==> config.mk <==
export PLATFORM = ihp-sg13g2
export DESIGN_NAME = ln_param_streamer_flat
export DESIGN_NICKNAME = d
export VERILOG_FILES = /design/src/rtl/ln_param_streamer_if.sv /design/src/rtl/ln_param_streamer.sv /design/src/flat_wrapper.sv
export SDC_FILE = /design/constraint.sdc
export NUM_CORES = 1
export LEC_CHECK = 0
export BUFFER_PORTS_ARGS = -buffer_cell sg13g2_buf_2
export CAP_MARGIN = 20
export CELL_PAD_IN_SITES_DETAIL_PLACEMENT = 2
export CELL_PAD_IN_SITES_GLOBAL_PLACEMENT = 2
export CORE_MARGIN = 22
export CORE_UTILIZATION = 35
export DETAILED_ROUTE_END_ITERATION = 10
export PLACE_DENSITY_LB_ADDON = 0.2
export SYNTH_ARGS = -nofsm -noshare
export SYNTH_HDL_FRONTEND = slang
export SYNTH_SLANG_ARGS = --single-unit
==> constraint.sdc <==
create_clock -name clk -period 3.4 [get_ports clk]
set_input_delay 0.34 -clock clk [delete_from_list [all_inputs] [get_ports clk]]
set_output_delay 0.34 -clock clk [all_outputs]
set_load 0.02 [all_outputs]
==> src/rtl/ln_param_streamer_if.sv <==
// Bundles the streamer's two buses so they travel together:
// - SRAM read side: rd_en, rd_addr, gamma_rd_data, beta_rd_data.
// - Consumer side: out_gamma, out_beta, out_vld, out_last, out_ready.
// master = streamer side, slave = SRAM model plus consumer side.
//
// Output handshake: a word moves when |out_vld && out_ready on a rising clk.
// While a word is offered and not taken, all out_* fields stay unchanged.
// out_ready may toggle freely and has no effect while out_vld is zero.
interface ln_param_streamer_if #(
  parameter int BUS_NUM    = 8,
  parameter int ADDR_WIDTH = 8,
  parameter int W          = 16
);
  logic                    rd_en;
  logic [ADDR_WIDTH-1:0]   rd_addr;
  logic [BUS_NUM*W-1:0]    gamma_rd_data;
  logic [BUS_NUM*W-1:0]    beta_rd_data;
  logic [BUS_NUM*W-1:0]    out_gamma;
  logic [BUS_NUM*W-1:0]    out_beta;
  logic [BUS_NUM-1:0]      out_vld;
  logic                    out_last;
  logic                    out_ready;

  modport master (
    output rd_en, rd_addr, out_gamma, out_beta, out_vld, out_last,
    input  gamma_rd_data, beta_rd_data, out_ready
  );

  modport slave (
    input  rd_en, rd_addr, out_gamma, out_beta, out_vld, out_last,
    output gamma_rd_data, beta_rd_data, out_ready
  );
endinterface

==> src/rtl/ln_param_streamer.sv <==
// Streams per-channel LayerNorm gamma/beta words out of two parameter SRAMs.
// - Reads are issued against a 2-credit budget, so the FIFO plus the read in
//   flight never hold more than two words.
// - Each word lands in a 2-entry skid FIFO together with its lane mask and
//   last flag, both decided when the read is issued.
// - state_dbg exposes the FSM state for observation.
module ln_param_streamer #(
  parameter int BUS_NUM        = 8,
  parameter int DATA_NUM_WIDTH = 10,
  parameter int ADDR_WIDTH     = 8,
  parameter int sig_width      = 7,
  parameter int exp_width      = 8
) (
  input  logic                      clk,
  input  logic                      rst_n,
  input  logic                      start,
  input  logic [DATA_NUM_WIDTH-1:0] in_data_num,
  input  logic [ADDR_WIDTH-1:0]     in_base_addr,
  ln_param_streamer_if.master       bus,
  output logic                      busy,
  output logic                      done,
  output logic [1:0]                state_dbg
);
  localparam int W  = sig_width + exp_width + 1;
  localparam int BW = BUS_NUM * W;
  localparam int LB = $clog2(BUS_NUM);
  localparam int RW = LB + 1;

  typedef enum logic [1:0] {IDLE = 2'd0, FETCH = 2'd1, DRAIN = 2'd2} state_t;
  state_t state, state_nxt;

  logic [DATA_NUM_WIDTH-1:0] n_words_q, issue_idx, n_words_calc;
  logic [RW-1:0]             rem_q, rem_calc;
  logic [ADDR_WIDTH-1:0]     base_q;
  logic [1:0]                credits;
  logic                      pend_vld, pend_last;
  logic [BUS_NUM-1:0]        pend_mask, issue_mask;
  logic [BW-1:0]             fifo_g [2];
  logic [BW-1:0]             fifo_b [2];
  logic [BUS_NUM-1:0]        fifo_m [2];
  logic                      fifo_l [2];
  logic                      rd_ptr, wr_ptr;
  logic [1:0]                fifo_cnt;
  logic                      start_ok, issue, last_issue, pop, head_last;
  logic [LB-1:0]             low_bits;
  logic [BW-1:0]             wr_g, wr_b;

  // Word count is a ceiling divide by the (power-of-two) lane count; the
  // final word carries rem lanes, which is BUS_NUM when the count divides evenly.
  assign low_bits     = in_data_num[LB-1:0];
  assign n_words_calc = (in_data_num >> LB) + DATA_NUM_WIDTH'(low_bits != '0);
  assign rem_calc     = (low_bits == '0) ? RW'(BUS_NUM) : {1'b0, low_bits};

  assign start_ok   = (state == IDLE) && start && (in_data_num != '0);
  assign last_issue = (issue_idx == n_words_q - DATA_NUM_WIDTH'(1));
  assign pop        = (fifo_cnt != 2'd0) && bus.out_ready;
  assign head_last  = fifo_l[rd_ptr];
  // A pop in the same cycle frees a slot, so an issue may reuse it at once.
  assign issue      = (state == FETCH) && ((credits != 2'd0) || pop);

  assign bus.rd_en     = issue;
  assign bus.rd_addr   = issue ? (base_q + ADDR_WIDTH'(issue_idx)) : '0;
  assign bus.out_gamma = (fifo_cnt != 2'd0) ? fifo_g[rd_ptr] : '0;
  assign bus.out_beta  = (fifo_cnt != 2'd0) ? fifo_b[rd_ptr] : '0;
  assign bus.out_vld   = (fifo_cnt != 2'd0) ? fifo_m[rd_ptr] : '0;
  assign bus.out_last  = (fifo_cnt != 2'd0) ? fifo_l[rd_ptr] : 1'b0;
  assign busy          = (state != IDLE);
  assign state_dbg     = state;

  // Lane mask for the word being issued: only the final word is partial.
  always_comb begin
    issue_mask = '1;
    if (last_issue) begin
      for (int i = 0; i < BUS_NUM; i++) issue_mask[i] = (RW'(i) < rem_q);
    end
  end

  // Zero the lanes beyond the mask as the SRAM data enters the FIFO.
  always_comb begin
    wr_g = bus.gamma_rd_data;
    wr_b = bus.beta_rd_data;
    for (int i = 0; i < BUS_NUM; i++) begin
      if (!pend_mask[i]) begin
        wr_g[i*W +: W] = '0;
        wr_b[i*W +: W] = '0;
      end
    end
  end

  // Next-state logic: IDLE -> FETCH on a non-empty start, FETCH -> DRAIN after
  // the final read, DRAIN -> IDLE once the final word has been taken.
  always_comb begin
    state_nxt = state;
    case (state)
      IDLE:    if (start_ok) state_nxt = FETCH;
      FETCH:   if (issue && last_issue) state_nxt = DRAIN;
      DRAIN:   if (pop && head_last) state_nxt = IDLE;
      default: state_nxt = IDLE;
    endcase
  end

  // FSM state register.
  always_ff @(posedge clk or negedge rst_n) begin
    if (!rst_n) state <= IDLE;
    else        state <= state_nxt;
  end

  // Row parameters latch on an accepted start; the issue index then advances per read.
  always_ff @(posedge clk or negedge rst_n) begin
    if (!rst_n) begin
      n_words_q <= '0;
      rem_q     <= '0;
      base_q    <= '0;
      issue_idx <= '0;
    end else if (start_ok) begin
      n_words_q <= n_words_calc;
      rem_q     <= rem_calc;
      base_q    <= in_base_addr;
      issue_idx <= '0;
    end else if (issue) begin
      issue_idx <= issue_idx + DATA_NUM_WIDTH'(1);
    end
  end

  // Credits: an issue spends one and a pop returns one; both together cancel.
  always_ff @(posedge clk or negedge rst_n) begin
    if (!rst_n) begin
      credits <= 2'd2;
    end else begin
      case ({issue, pop})
        2'b10:   credits <= credits - 2'd1;
        2'b01:   credits <= credits + 2'd1;
        default: credits <= credits;
      endcase
    end
  end

  // The read in flight carries its mask and last flag until the SRAM data returns.
  always_ff @(posedge clk or negedge rst_n) begin
    if (!rst_n) begin
      pend_vld  <= 1'b0;
      pend_last <= 1'b0;
      pend_mask <= '0;
    end else begin
      pend_vld  <= issue;
      pend_last <= issue && last_issue;
      pend_mask <= issue_mask;
    end
  end

  // Two-entry skid FIFO: push the returned read and pop on a handshake.
  always_ff @(posedge clk or negedge rst_n) begin
    if (!rst_n) begin
      for (int i = 0; i < 2; i++) begin
        fifo_g[i] <= '0;
        fifo_b[i] <= '0;
        fifo_m[i] <= '0;
        fifo_l[i] <= 1'b0;
      end
      rd_ptr   <= 1'b0;
      wr_ptr   <= 1'b0;
      fifo_cnt <= 2'd0;
    end else begin
      if (pend_vld) begin
        fifo_g[wr_ptr] <= wr_g;
        fifo_b[wr_ptr] <= wr_b;
        fifo_m[wr_ptr] <= pend_mask;
        fifo_l[wr_ptr] <= pend_last;
        wr_ptr         <= ~wr_ptr;
      end
      if (pop) rd_ptr <= ~rd_ptr;
      case ({pend_vld, pop})
        2'b10:   fifo_cnt <= fifo_cnt + 2'd1;
        2'b01:   fifo_cnt <= fifo_cnt - 2'd1;
        default: fifo_cnt <= fifo_cnt;
      endcase
    end
  end

  // Pulse done in the cycle after the final word's handshake.
  always_ff @(posedge clk or negedge rst_n) begin
    if (!rst_n) done <= 1'b0;
    else        done <= pop && head_last;
  end
endmodule

==> src/flat_wrapper.sv <==
// flat-port wrapper written by rule: the top's interface ports become plain ports
module ln_param_streamer_flat 
#(
  parameter int BUS_NUM        = 8,
  parameter int DATA_NUM_WIDTH = 10,
  parameter int ADDR_WIDTH     = 8,
  parameter int sig_width      = 7,
  parameter int exp_width      = 8
)
  (clk, rst_n, start, in_data_num, in_base_addr, busy, done, state_dbg, bus_rd_en, bus_rd_addr, bus_out_gamma, bus_out_beta, bus_out_vld, bus_out_last, bus_gamma_rd_data, bus_beta_rd_data, bus_out_ready);
  ln_param_streamer_if #(.BUS_NUM(BUS_NUM), .ADDR_WIDTH(ADDR_WIDTH), .W((16))) bus_i ();
  input  logic clk;
  input  logic rst_n;
  input  logic start;
  input  logic [DATA_NUM_WIDTH-1:0] in_data_num;
  input  logic [ADDR_WIDTH-1:0] in_base_addr;
  output logic busy;
  output logic done;
  output logic [1:0] state_dbg;
  output wire logic [$bits(bus_i.rd_en)-1:0] bus_rd_en;
  output wire logic [$bits(bus_i.rd_addr)-1:0] bus_rd_addr;
  output wire logic [$bits(bus_i.out_gamma)-1:0] bus_out_gamma;
  output wire logic [$bits(bus_i.out_beta)-1:0] bus_out_beta;
  output wire logic [$bits(bus_i.out_vld)-1:0] bus_out_vld;
  output wire logic [$bits(bus_i.out_last)-1:0] bus_out_last;
  input wire logic [$bits(bus_i.gamma_rd_data)-1:0] bus_gamma_rd_data;
  input wire logic [$bits(bus_i.beta_rd_data)-1:0] bus_beta_rd_data;
  input wire logic [$bits(bus_i.out_ready)-1:0] bus_out_ready;
  assign bus_rd_en = bus_i.rd_en;
  assign bus_rd_addr = bus_i.rd_addr;
  assign bus_out_gamma = bus_i.out_gamma;
  assign bus_out_beta = bus_i.out_beta;
  assign bus_out_vld = bus_i.out_vld;
  assign bus_out_last = bus_i.out_last;
  assign bus_i.gamma_rd_data = bus_gamma_rd_data;
  assign bus_i.beta_rd_data = bus_beta_rd_data;
  assign bus_i.out_ready = bus_out_ready;
  ln_param_streamer #(.BUS_NUM(BUS_NUM), .DATA_NUM_WIDTH(DATA_NUM_WIDTH), .ADDR_WIDTH(ADDR_WIDTH), .sig_width(sig_width), .exp_width(exp_width)) u_core (.clk(clk), .rst_n(rst_n), .start(start), .in_data_num(in_data_num), .in_base_addr(in_base_addr), .bus(bus_i), .busy(busy), .done(done), .state_dbg(state_dbg));
endmodule
; Word-level counts from Yosys, hierarchy flattened
; Index checks and enable logic that the tools add are counted.
[totals]
regBits = 581
latch_bits = 0
ram_bits = 0
romBits = 0
input_bits = 278
output_inout_bits = 278
memories = 0
[op_classes]
add_sub_neg = 8
n_mul = 0
n_div = 0
order_cmp = 11
eq_ne = 10
shift = 0
mux = 53
bitwise_logic = 4
reduce_logical = 19
[op_table]
columns = cell, count
row1 = 2-to-1 mux 128 bit, 9
row2 = bitwise mux 256 bit, 2
row3 = 2-to-1 mux 16 bit, 16
row4 = demux 128 bit (select 1 bit), 1
row5 = 2-to-1 mux 8 bit, 7
row6 = 2-to-1 mux 10 bit, 2
row7 = bitwise mux 16 bit, 1
row8 = "< comparator 3 x 4 -> 1 bit, first input constant", 4
row9 = nonzero test 2 bit, 6
row10 = "adder 10 x 1 -> 10 bit, second input constant", 1
row11 = == test 10 bit, 1
row12 = nonzero test 10 bit, 1
row13 = "subtractor 10 x 1 -> 10 bit, second input constant", 1
row14 = adder 7 x 1 -> 8 bit, 1
row15 = adder 8 bit, 1
row16 = demux 8 bit (select 1 bit), 1
row17 = "< comparator 1 x 4 -> 1 bit, first input constant", 2
row18 = "< comparator 2 x 4 -> 1 bit, first input constant", 2
row19 = case mux 2 bit (2 select lines), 2
row20 = logical AND 1 bit, 7
row21 = "== test 2 x 1 -> 1 bit, second input constant", 3
row22 = "== test 2 bit, second input constant", 3
row23 = 2-to-1 mux 2 bit, 3
row24 = case mux 2 bit (3 select lines), 1
row25 = 17 further kinds, 27

; Longest topological paths before layout
; Gate-level depths: netlist (run 1).
[depth]
word_depth = 7
mapped_depth = 11
depth_no_buf = 7

; Worst setup path before layout (run 1)
; No wires, ideal clock.
[synth_path]
path_kind = register to output
start = reg u_core.issue_idx[2]
end = out bus_rd_addr[6]
t_arrival_ns = 1.116
t_required_ns = 3.060
slack_ns = 1.944
stages_incl_launch_ff = 10
path_cell_list = dfrbpq_1 buf_1 buf_2 a21o_1 a221oi_1 buf_1 or2_1 a22oi_1 xnor2_1 nor2_1
[synth_between]
elab_chain_cells = 2
[synth_lines]
columns = item, line_no
row1 = "start, declared", ln_param_streamer.sv:32  ; logic [DATA_NUM_WIDTH-1:0] n_words_q, issue_idx, n_words_calc;
row2 = "start signal, assigned", ln_param_streamer.sv:121  ; issue_idx <= issue_idx + DATA_NUM_WIDTH'(1);
row3 = adder 8 bit, ln_param_streamer.sv:62  ; assign bus.rd_addr = issue ? (base_q + ADDR_WIDTH'(issue_idx)) : '0;
row4 = 2-to-1 mux 8 bit, ln_param_streamer.sv:62
row5 = "end, declared", flat_wrapper.sv:21  ; output wire logic [$bits(bus_i.rd_addr)-1:0] bus_rd_addr;
; Every way passes these cells.

; Worst setup path after layout (run 1)
[layout_path]
start = reg u_core.rd_ptr
end = out bus_out_beta[59]
[layout_between]
elab_chain_cells = 5
[layout_lines]
columns = item, line_no
row1 = "start, declared", ln_param_streamer.sv:42  ; logic rd_ptr, wr_ptr;
row2 = "start signal, assigned", ln_param_streamer.sv:171  ; if (pop) rd_ptr <= ~rd_ptr;
row3 = NOT 1 -> 2 bit (implied by the code), ln_param_streamer.sv:64  ; assign bus.out_beta = (fifo_cnt != 2'd0) ? fifo_b[rd_ptr] : '0;
row4 = 2-to-1 mux 128 bit (implied by the code) (3 in series), ln_param_streamer.sv:64
row5 = 2-to-1 mux 128 bit, ln_param_streamer.sv:64
row6 = "end, declared", flat_wrapper.sv:23  ; output wire logic [$bits(bus_i.out_beta)-1:0] bus_out_beta;
; Every way passes these cells. The select of a mux whose other input is x is not followed.

==> run_results.csv, run 1 <==
group,metric,value,unit
outcome,run_status,"finished, violations left",
outcome,violations,"fanout limit",
routing,final_antenna_net_count,0,
timing,worst_pin_slew,421.6,ps
flow_run,cap_violations,0,
hold_path,hold_path_class,"primary input to flop",
timing,tns,0,ps
power,p_sw_share,31.54,%
die,core,141500,um^2
layout,instances_no_fill,4005,
grt,grt_max_degree,17,
worst_setup_path,critPathTopFamily,"buffers and inverters",
worst_setup_path,path_cells,"buf_1 > buf_1 > buf_1 > buf_1 > buf_1 > nand2b_1 > a21oi_1 > buf_2",
power,switchingPower,0.009875,W
worst_setup_path,ff2ff_setup_slack,1560,ps
logic_synthesis,synth_largest_area_cell,"dfrbpq_1",
worst_setup_path,r2r_end,"u_core.fifo_b[59]",
placement,gp_congestion,0.5684,
die,die_w,422.5,um
layout,nets,4277,
clock_network,postCtsSetupBuffers,0,
power,intPower,0.02143,W
hold_path,min_from,"in_base_addr[6]",
logic_synthesis,synth_comb_area_leader,"simple AND/OR/NAND/NOR gates",
clock_network,clock-root-buffer,"buf_16",
timing,setup_violations,0,
worst_setup_path,required,3060,ps
die,die-area,178500,um^2
worst_setup_path,crit_buf_inv,6,
power,pwr-share-comb,32.8,%
routing,num_vias,24412,
routing,dr.pass1.iters,4,
logic_synthesis,ys_seq_area_share,56.56,%
logic_synthesis,syn_area,50150,um^2
worst_setup_path,critPathCaptureType,"primary output",
timing,rsz0062_at_grt,"no",
power,irDropWorstVdd,11670,uV
routing,vias_per_cell,6.095,
routing,first_iter_violations,1028,
logic_synthesis,ys_seq_elements,579,
power,clockPowerShare,20.1,%
hold_path,holdPathEnd,"u_core.base_q[6]",
routing,drt_wl_total,142.6,mm
clock_network,cts.repair.resized,0,
die,die_h,422.5,um
logic_synthesis,synth_top_area_share,56.56,%
placement,post-dp-hpwl,116.6,mm
grt,track_usage,10.11,%
clock_network,cts_buffer_depth,3,
logic_synthesis,ys_warn_count,1,
timing,period_minus_slack,2264,ps
die,row_count,99,
power,share_seq_of_total_power,47.1,%
clock_network,cts_tree,"built",
worst_setup_path,critical_path_class,"flop to primary output",
logic_synthesis,synthSimpleGateAreaFrac,21.88,%
logic_synthesis,synth.net_count,3463,
grt,grt_pass1_wl,209.6,mm
clock_network,numCtsBuffers,90,
die,tap_cells,0,
timing,final_hold_viol_count,0,
logic_synthesis,synth_compound_area_share,14.95,%
worst_setup_path,path_max_fanout,8,
timing,fin_crit_sh,66.60,%
logic_synthesis,synthTopCellsByArea,"dfrbpq_1 57%, nand2_1 15%, o21ai_1 9.7%",
worst_setup_path,worst_ep_arrival_time,1920,ps
clock_network,cts.clk_slew.worst_paths,30,ps
layout,synthToLayoutAreaGrowth,21.24,%
placement,dp_cells,3907,
routing,wl_metal4,1.309,mm
power,powerDensity,515.0,nW/um^2
clock_network,clk_latency,340,ps
clock_network,hold_buffers,0,
layout,diodes,0,
logic_synthesis,synth.avg_cell_area,15.74,um^2
worst_setup_path,cpMostUsedCell,"buf_1",
timing,drv_fanout,1,
logic_synthesis,synthXorXnorAreaFrac,1.129,%
worst_setup_path,cpMaxStageDelayCell,"dfrbpq_1",
worst_setup_path,rr_startpoint,"u_core.pend_vld",
timing,timing.fmax,0.4416,GHz
grt,gr-total-overflow,0,
placement,io_buffers,555,
worst_setup_path,slowest_delay,330,ps
grt,grt_pass1_vias,26757,
hold_path,whs_path_depth,3,
power,p_leak,5342,nW
timing,fin_skew,10.17,ps
routing,wl_metal3,60.26,mm
worst_setup_path,critical_path.startpoint_type,"flop",
logic_synthesis,synth.distinct_cells,33,
timing,timing.final.max_slew_violations,0,
logic_synthesis,synth_mux_area_share,1.049,%
die,initial_core_util,35.43,%
layout,drive_gt1_share,16.70,%
clock_network,cts.sinks,579,
logic_synthesis,syn_inst,3185,
die,io_pins,556,
worst_setup_path,reg2reg_depth,8,
routing,post_drt_wl_per_cell,35.61,um
timing,hold_ws,176.6,ps
routing,drt-metal2-wl,81.04,mm
grt,antenna_found_initial,0,
clock_network,htree_levels,4,
timing,slew_headroom,83.18,%
routing,route.detailed.drc,0,
==> per-stage QoR <==
stage | setup WS, ps | instance area (um^2) | total power (W) | util (%)
floorplan | 1944 | 50150 | 0.02065 | -
global placement | 1512 | 56350 | 0.02459 | 39.81
detailed placement | 1404 | 56350 | 0.02515 | 39.81
CTS | 992.7 | 60800 | 0.03153 | 42.95
global route | 784.9 | 60800 | 0.03300 | 42.95
finish | 1136 | 60800 | 0.03131 | 42.95
==> routing by layer <==
| metal | vias up | global-route usage [%] | share of wire [%] |
|---|---|---|---|
| Metal1 | 12488 | - | - |
| Metal2 | 11735 | 26.02 | 57 |
| Metal3 | 189 | 15.43 | 42 |
| Metal4 | 0 | 0.03756 | 0.92 |
| Metal5 | - | 0 | 0 |
==> cell usage in the layout, fill, tap and decap left out, drive strengths merged <==
cell type and count:
buf 1102, nand2 1065, nand2b 268, and4 1
and3 5, or4 1, nand3 5, xor2 16
a21o 5, a21oi 272, a221oi 3, xnor2 23
nor2 28, dfrbpq 579, a22oi 4, nor2b 11
nand4 1, and2 3, mux2 29, or2 4
inv 18, or3 4, nor4 10, nor3 10
o21ai 538
==> cells by family after synthesis <==
group,Yosys count
buffers and inverters,300
and+or+nand+nor,1416
xor gates and xnor gates,39
AOI/OAI and AO/OA,822
DFF,579
muxes,29
==> synthesized netlist by cell type <==
cell type and number:
nor4_1 8, buf_2 19, inv_1 18, xor2_1 16
nor2_1 27, nor2b_1 11, buf_8 2, buf_1 260
nor2_2 1, nor4_2 2, nand2_2 1, nand3_1 5
a21oi_1 272, mux2_1 29, or3_1 3, nand2b_1 268
a22oi_1 4, xnor2_1 23, or4_1 1, dfrbpq_1 579
or2_1 4, a21o_1 5, buf_4 1, nor3_2 2
and3_1 5, nand2_1 1064, and2_1 3, a221oi_1 3
nor3_1 8, and4_1 1, or3_2 1, nand4_1 1
o21ai_1 538
==> final cells by class <==
type                       count  area [um^2]
clock buffer                  98         4445
fill                        9302        80750
inverter                      18        97.98
multi-input combinational   2306        19560
sequential                   579        28360
timing repair buffer        1004         8324
==> worst register-to-register path, delay by kind of cell (launching register included) <==
kind	cells	stage delay, ps
AOI/OAI and AO/OA	1	50
DFF	1	230
buffers and inverters	5	1040
and+or+nand+nor	2	380
==> power groups by stage <==
stage | registers [W] | clock network [W] | logic (W)
2_1_floorplan | 0.0143 | 0 | 0.00637
3_3_place_gp | 0.0147 | 0 | 0.00989
3_5_place_dp | 0.0148 | 0 | 0.0103
4_1_cts | 0.0148 | 0.00635 | 0.0104
5_1_grt | 0.0150 | 0.00658 | 0.0114
6_report | 0.0147 | 0.00629 | 0.0103
==> sequential cells by signal (all words and copies together) (netlist names) <==
signal	count
u_core.pend_mask	8
u_core.issue_idx	10
u_core.pend_last	1
u_core.fifo_g	256
u_core.fifo_l	2
u_core.wr_ptr	1
u_core.rem_q	4
u_core.base_q	8
u_core.credits	2
u_core.fifo_cnt	2
u_core.fifo_m	16
u_core.fifo_b	256
u_core.n_words_q	8
u_core.rd_ptr	1
u_core.state_dbg	2
u_core.pend_vld	1
u_core.done	1
==> how the worst max path moves through the flow <==
stage                                    from                to  slack, ps  cells past startpoint
final                           u_core.rd_ptr  bus_out_beta[59]       1140                      8
after global routing            u_core.rd_ptr   bus_out_beta[8]        780                      8
after CTS                       u_core.rd_ptr  bus_out_beta[59]        990                      8
after detailed placement        u_core.rd_ptr  bus_out_beta[59]       1400                      8
after global placement          u_core.rd_ptr  bus_out_beta[63]       1510                      8
after floorplan           u_core.issue_idx[2]    bus_rd_addr[6]       1940                      9
No activity file was read; power rests on OpenSTA's default activity.
==> run 2, diff against run 1 <==
--- a/config.mk
+++ b/config.mk
@@ -10,7 +10,7 @@
 export CELL_PAD_IN_SITES_DETAIL_PLACEMENT = 2
 export CELL_PAD_IN_SITES_GLOBAL_PLACEMENT = 2
 export CORE_MARGIN = 22
-export CORE_UTILIZATION = 35
+export CORE_UTILIZATION = 33
 export DETAILED_ROUTE_END_ITERATION = 10
 export PLACE_DENSITY_LB_ADDON = 0.2
 export SYNTH_ARGS = -nofsm -noshare
==> constraint.sdc (replaced) <==
create_clock -name clk -period 2 [get_ports clk]
set_input_delay 0.2 -clock clk [delete_from_list [all_inputs] [get_ports clk]]
set_output_delay 0.2 -clock clk [all_outputs]
set_load 0.02 [all_outputs]
==> run 2 against run 1 <==
  * The run still ends with fanout limit unresolved
  * Wire length grew 3.8%
  * Cell area grew 4.8%
  * Sequential power grew 71%
  * Setup slack lost 930 ps
  * Global-route usage shrank 0.15 points
  * Clock-buffer cell count is the same
  * Critical path depth shrank 1
  * Largest power group unchanged
==> run_results.csv, run 2 (synthesis gave the netlist of run 1 again) <==
group,metric,value,unit
power,pwr-share-comb,33.8,%
timing,timing.fmax,0.5560,GHz
outcome,violations,"fanout limit",
routing,dr.pass1.iters,4,
worst_setup_path,rr_startpoint,"u_core.n_words_q[1]",
worst_setup_path,worst_ep_arrival_time,1600,ps
die,die-area,188200,um^2
grt,gr-total-overflow,0,
clock_network,cts.sinks,579,
routing,route.detailed.drc,0,
outcome,run_status,"finished, violations left",
routing,drt-metal2-wl,84.44,mm
layout,nets,4467,
grt,antenna_found_initial,0,
die,row_count,102,
hold_path,whs_path_depth,3,
power,powerDensity,848.9,nW/um^2
die,core,150100,um^2
layout,synthToLayoutAreaGrowth,27.07,%
timing,drv_fanout,1,
power,switchingPower,0.01710,W
grt,grt_pass1_vias,27781,
routing,wl_metal4,1.165,mm
worst_setup_path,r2r_end,"u_core.pend_mask[6]",
power,share_seq_of_total_power,46.4,%
layout,layout_common_cells,"1064 x nand2_1, 598 x buf_2, 578 x dfrbpq_1",
die,initial_core_util,33.41,%
clock_network,cts_tree,"built",
routing,post_drt_wl_per_cell,35.30,um
timing,fin_crit_sh,89.92,%
clock_network,numCtsBuffers,90,
timing,fin_skew,13.62,ps
worst_setup_path,required,1800,ps
timing,slew_headroom,79.29,%
timing,timing.final.max_slew_violations,0,
power,p_sw_share,31.61,%
hold_path,hold_path_class,"primary input to flop",
routing,first_iter_violations,978,
power,intPower,0.03699,W
die,die_w,433.8,um
worst_setup_path,reg2reg_depth,6,
clock_network,cts.clk_slew.worst_paths,20,ps
power,p_leak,5744,nW
routing,drt_wl_total,148.1,mm
routing,wl_metal3,62.50,mm
power,irDropWorstVdd,41810,uV
worst_setup_path,ff2ff_setup_slack,500,ps
clock_network,clk_latency,340,ps
placement,io_buffers,555,
grt,track_usage,9.960,%
die,die_h,433.8,um
timing,hold_ws,71.54,ps
timing,setup_violations,0,
flow_run,cap_violations,0,
clock_network,cts_buffer_depth,3,
die,tap_cells,0,
clock_network,clock-root-buffer,"buf_16",
routing,num_vias,25264,
timing,rsz0062_at_grt,"no",
layout,final_common_cell,"nand2_1",
clock_network,htree_levels,4,
worst_setup_path,critPathCaptureType,"primary output",
worst_setup_path,critical_path_class,"flop to primary output",
power,finalPower,0.05409,W
routing,final_antenna_net_count,0,
routing,vias_per_cell,6.022,
layout,drive_gt1_share,17.50,%
worst_setup_path,critical_path.startpoint_type,"flop",
timing,final_hold_viol_count,0,
layout,design_area,63720,um^2
timing,tns,0,ps
power,clockPowerShare,19.8,%
clock_network,postCtsSetupBuffers,0,
layout,nFillCells,9875,
placement,dpl_cell_area,57220,um^2
placement,post-dp-hpwl,120.4,mm
placement,gp_congestion,0.5722,
layout,diodes,0,
layout,top_regs,"u_core.fifo_b (256), u_core.fifo_g (256), u_core.fifo_m (16)",
timing,period_minus_slack,1798,ps
die,io_pins,556,
worst_setup_path,path_max_fanout,8,
grt,grt_max_degree,17,
hold_path,min_from,"bus_beta_rd_data[101]",
hold_path,holdPathEnd,"u_core.fifo_b[101]",
grt,grt_pass1_wl,218.8,mm
timing,worst_pin_slew,519.3,ps
## run 2: worst max-delay path, stage by stage (launching register included)
cell,delay [ps]
dfrbpq_1,250
a21o_1,160
a221oi_1,260
or2_1,170
a22oi_1,100
xnor2_1,140
nor2_1,70
buf_2,110
## run 2: routing by layer
metal	share of wire (%)	global-route usage, %	up-vias
Metal3	42	15.16	166
Metal5	0	0	-
Metal4	0.79	0.02652	0
Metal2	57	25.67	12194
Metal1	-	-	12904
## run 2: final cells by class
| cell class | count | area [um^2] | area share (%) |
|---|---|---|---|
| flip-flops and latches | 579 | 28370 | 44.52 |
| multi-input cells | 2306 | 19570 | 30.71 |
| repair buffers | 1194 | 11240 | 17.65 |
| clock buffers | 98 | 4445 | 6.976 |
| inverters | 18 | 97.98 | 0.1538 |
## run 2: repair_timing
item,in CTS,in global routing
hold buffers,124,1
hold endpoints to repair,196,2
setup endpoints to repair,2,74
gates resized for setup,1,5
## run 2: through the flow
stage | instances | setup slack [ps] | utilization (%)
final | 4195 | 201.6 | 42.45
after global routing | 4195 | 5.084 | 42.45
after CTS | 4194 | 2.260 | 42.44
after detailed placement | 3972 | 405.8 | 38.12
after global placement | 3971 | 421.5 | 38.12
after floorplan | 3185 | 589.5 | -
## run 2: worst max path at each step
stage / start / endpoint / slack (ps) / depth (start not counted)
5_1_grt: u_core.issue_idx[0] / bus_rd_addr[6] / 5 / 7
4_1_cts: u_core.fifo_cnt[1] / bus_out_gamma[49] / 2 / 6
2_1_floorplan: u_core.n_words_q[1] / u_core.state_dbg[0] / 590 / 9
6_report: u_core.issue_idx[0] / bus_rd_addr[6] / 200 / 7
3_5_place_dp: u_core.rd_ptr / bus_out_gamma[46] / 410 / 9
3_3_place_gp: u_core.fifo_cnt[1] / bus_out_gamma[54] / 420 / 6
## run 2: power by group through the flow
stage / clock network [W] / registers, W / logic [W]
5_1_grt: 0.0113 / 0.0255 / 0.0203
6_report: 0.0107 / 0.0251 / 0.0183
2_1_floorplan: 0 / 0.0243 / 0.0108
3_5_place_dp: 0 / 0.0252 / 0.0183
3_3_place_gp: 0 / 0.0250 / 0.0175
4_1_cts: 0.0109 / 0.0251 / 0.0185
==> run 3, diff against run 2 <==
--- a/config.mk
+++ b/config.mk
@@ -10,9 +10,9 @@
 export CELL_PAD_IN_SITES_DETAIL_PLACEMENT = 2
 export CELL_PAD_IN_SITES_GLOBAL_PLACEMENT = 2
 export CORE_MARGIN = 22
-export CORE_UTILIZATION = 33
+export CORE_UTILIZATION = 35
 export DETAILED_ROUTE_END_ITERATION = 10
-export PLACE_DENSITY_LB_ADDON = 0.2
+export PLACE_DENSITY_LB_ADDON = 0.12
 export SYNTH_ARGS = -nofsm -noshare
 export SYNTH_HDL_FRONTEND = slang
 export SYNTH_SLANG_ARGS = --single-unit
==> constraint.sdc (replaced) <==
create_clock -name clk -period 2.2 [get_ports clk]
set_input_delay 0.22 -clock clk [delete_from_list [all_inputs] [get_ports clk]]
set_output_delay 0.22 -clock clk [all_outputs]
set_load 0.02 [all_outputs]
==> run 3 against run 2 <==
  * The flow still finishes with violations (fanout limit)
  * Non-clock buffer count is 99 lower
  * Clock-buffer cell count is the same
  * Cell area decreased by 2.6%
  * Die area is 5.1% lower
  * Sequential share of layout area rose by 1.2 points
  * Clock skew is 5.6 ps lower
  * Global-route usage rose by 0.26 points
  * First-iteration DRC count is 4.6% lower
  * Cell count is 2.4% lower
  * Via count decreased by 2.8%
  * Wire length fell by 2.8%
  * Critical endpoint is now bus_out_beta[120]
  * Combinational power fell by 10%
  * Highest routed layer unchanged
==> run_results.csv, run 3 (synthesis gave the netlist of run 1 again) <==
group,metric,value,unit
outcome,run_status,"finished, violations left",
outcome,violations,"fanout limit",
die,initial_core_util,35.43,%
die,die_w,422.5,um
die,die_h,422.5,um
timing,fin_skew,7.992,ps
grt,grt_pass1_wl,211.9,mm
clock_network,htree_levels,4,
layout,drive_gt1_share,17.94,%
die,tap_cells,0,
routing,drt_wl_total,144.0,mm
placement,gp_congestion,0.5744,
grt,grt_pass1_vias,27240,
power,powerDensity,788.8,nW/um^2
worst_setup_path,path_max_fanout,8,
worst_setup_path,worst_ep_arrival_time,1690,ps
flow_run,cap_violations,0,
timing,drv_fanout,1,
layout,final_common_cell,"nand2_1",
grt,antenna_found_initial,0,
clock_network,hold_buffers,18,
clock_network,cts_tree,"built",
worst_setup_path,critPathCaptureType,"primary output",
clock_network,clk_latency,340,ps
layout,synthToLayoutAreaGrowth,23.78,%
timing,period_minus_slack,1911,ps
clock_network,numCtsBuffers,90,
routing,final_antenna_net_count,0,
die,die-area,178500,um^2
layout,instances_no_fill,4096,
layout,design_area,62070,um^2
timing,setup_violations,0,
hold_path,hold_path_class,"primary input to flop",
routing,num_vias,24561,
timing,timing.fmax,0.5232,GHz
layout,diodes,0,
clock_network,cts.clk_slew.worst_paths,20,ps
power,irDropWorstVdd,11450,uV
clock_network,cts.sinks,579,
placement,io_buffers,555,
clock_network,postCtsSetupBuffers,0,
clock_network,cts_buffer_depth,3,
placement,dpl_cell_area,57320,um^2
routing,first_iter_violations,933,
timing,final_hold_viol_count,0,
die,row_count,99,
worst_setup_path,required,1980,ps
routing,post_drt_wl_per_cell,35.15,um
placement,dp_cells,3979,
layout,layout_common_cells,"1064 x nand2_1, 603 x buf_2, 579 x dfrbpq_1",
timing,timing.final.max_slew_violations,0,
worst_setup_path,critical_path_class,"flop to primary output",
grt,track_usage,10.22,%
timing,tns,0,ps
timing,rsz0062_at_grt,"no",
layout,top_regs,"u_core.fifo_b (256), u_core.fifo_g (256), u_core.fifo_m (16)",
layout,nets,4368,
power,p_leak,5281,nW
worst_setup_path,critical_path.startpoint_type,"flop",
timing,fin_crit_sh,86.89,%
routing,route.detailed.drc,0,
clock_network,cts.repair.resized,0,
timing,slew_headroom,80.96,%
timing,worst_pin_slew,477.4,ps
die,io_pins,556,
routing,vias_per_cell,5.996,
placement,post-dp-hpwl,117.8,mm
routing,dr.pass1.iters,4,
clock_network,clock-root-buffer,"buf_16",
die,core,141500,um^2
grt,gr-total-overflow,0,
grt,grt_max_degree,17,
-- run 3: cell count changes in the layout (fill, tap and decap cells not counted), moves of 4 or more --
cell	previous run	this run
buf_1	442	446
dlygate4sd3_1	125	19
buf_8	13	21
buf_4	15	6
buf_2	598	603
-- run 3: per-layer routing --
metal   GRT usage [%]  routed length [um]  up-vias
Metal4        0.09625                1463        0
Metal1              -                   -    12715
Metal5              0                   0        -
Metal3          16.04               62310      175
Metal2          25.69               80210    11671
-- run 3: worst paths after layout --
path,startpoint,end,slack (ps),cells past startpoint
min reg2reg,u_core.fifo_b[66],u_core.fifo_b[66],280,2
max reg2reg,u_core.n_words_q[1],u_core.pend_mask[1],620,6
max,u_core.rd_ptr,bus_out_beta[120],290,7
min in group asynchronous,rst_n,u_core.fifo_b[87],220,1
max in group asynchronous,rst_n,u_core.fifo_g[89],1280,5
min,in_data_num[2],u_core.rem_q[2],70,3
-- run 3: power breakdown --
group | internal, W | switching (W) | total (W)
registers | 0.0209 | 0.00183 | 0.0228
clock network | 0.00646 | 0.00329 | 0.00976
logic | 0.00615 | 0.0103 | 0.0164
-- run 3: area by class of cell --
cell class,instances,area (um^2)
Inverter,18,97.98
Multi-Input combinational cell,2306,19560
Timing Repair Buffer,1095,9600
Fill cell,9266,79470
Clock buffer,98,4445
Sequential cell,579,28360
-- run 3: through the flow --
step | hold slack, ps | util, % | power (W) | setup slack (ps)
4_1_cts | 0.1205 | 43.84 | 0.04933 | 206.6
5_1_grt | 1.573 | 43.85 | 0.05167 | 107.4
3_5_place_dp | 271.9 | 40.49 | 0.03944 | 586.5
2_1_floorplan | 256.6 | - | 0.03191 | 789.4
6_report | 69.68 | 43.85 | 0.04896 | 288.5
3_3_place_gp | 269.1 | 40.49 | 0.03860 | 646.4
-- run 3: critical path, cell delays in order (launching register included) --
cell      delay [ps]
dfrbpq_1         300
buf_2            180
buf_1            160
buf_1            180
buf_1            190
nand2_1           80
a21oi_1          130
buf_2            150
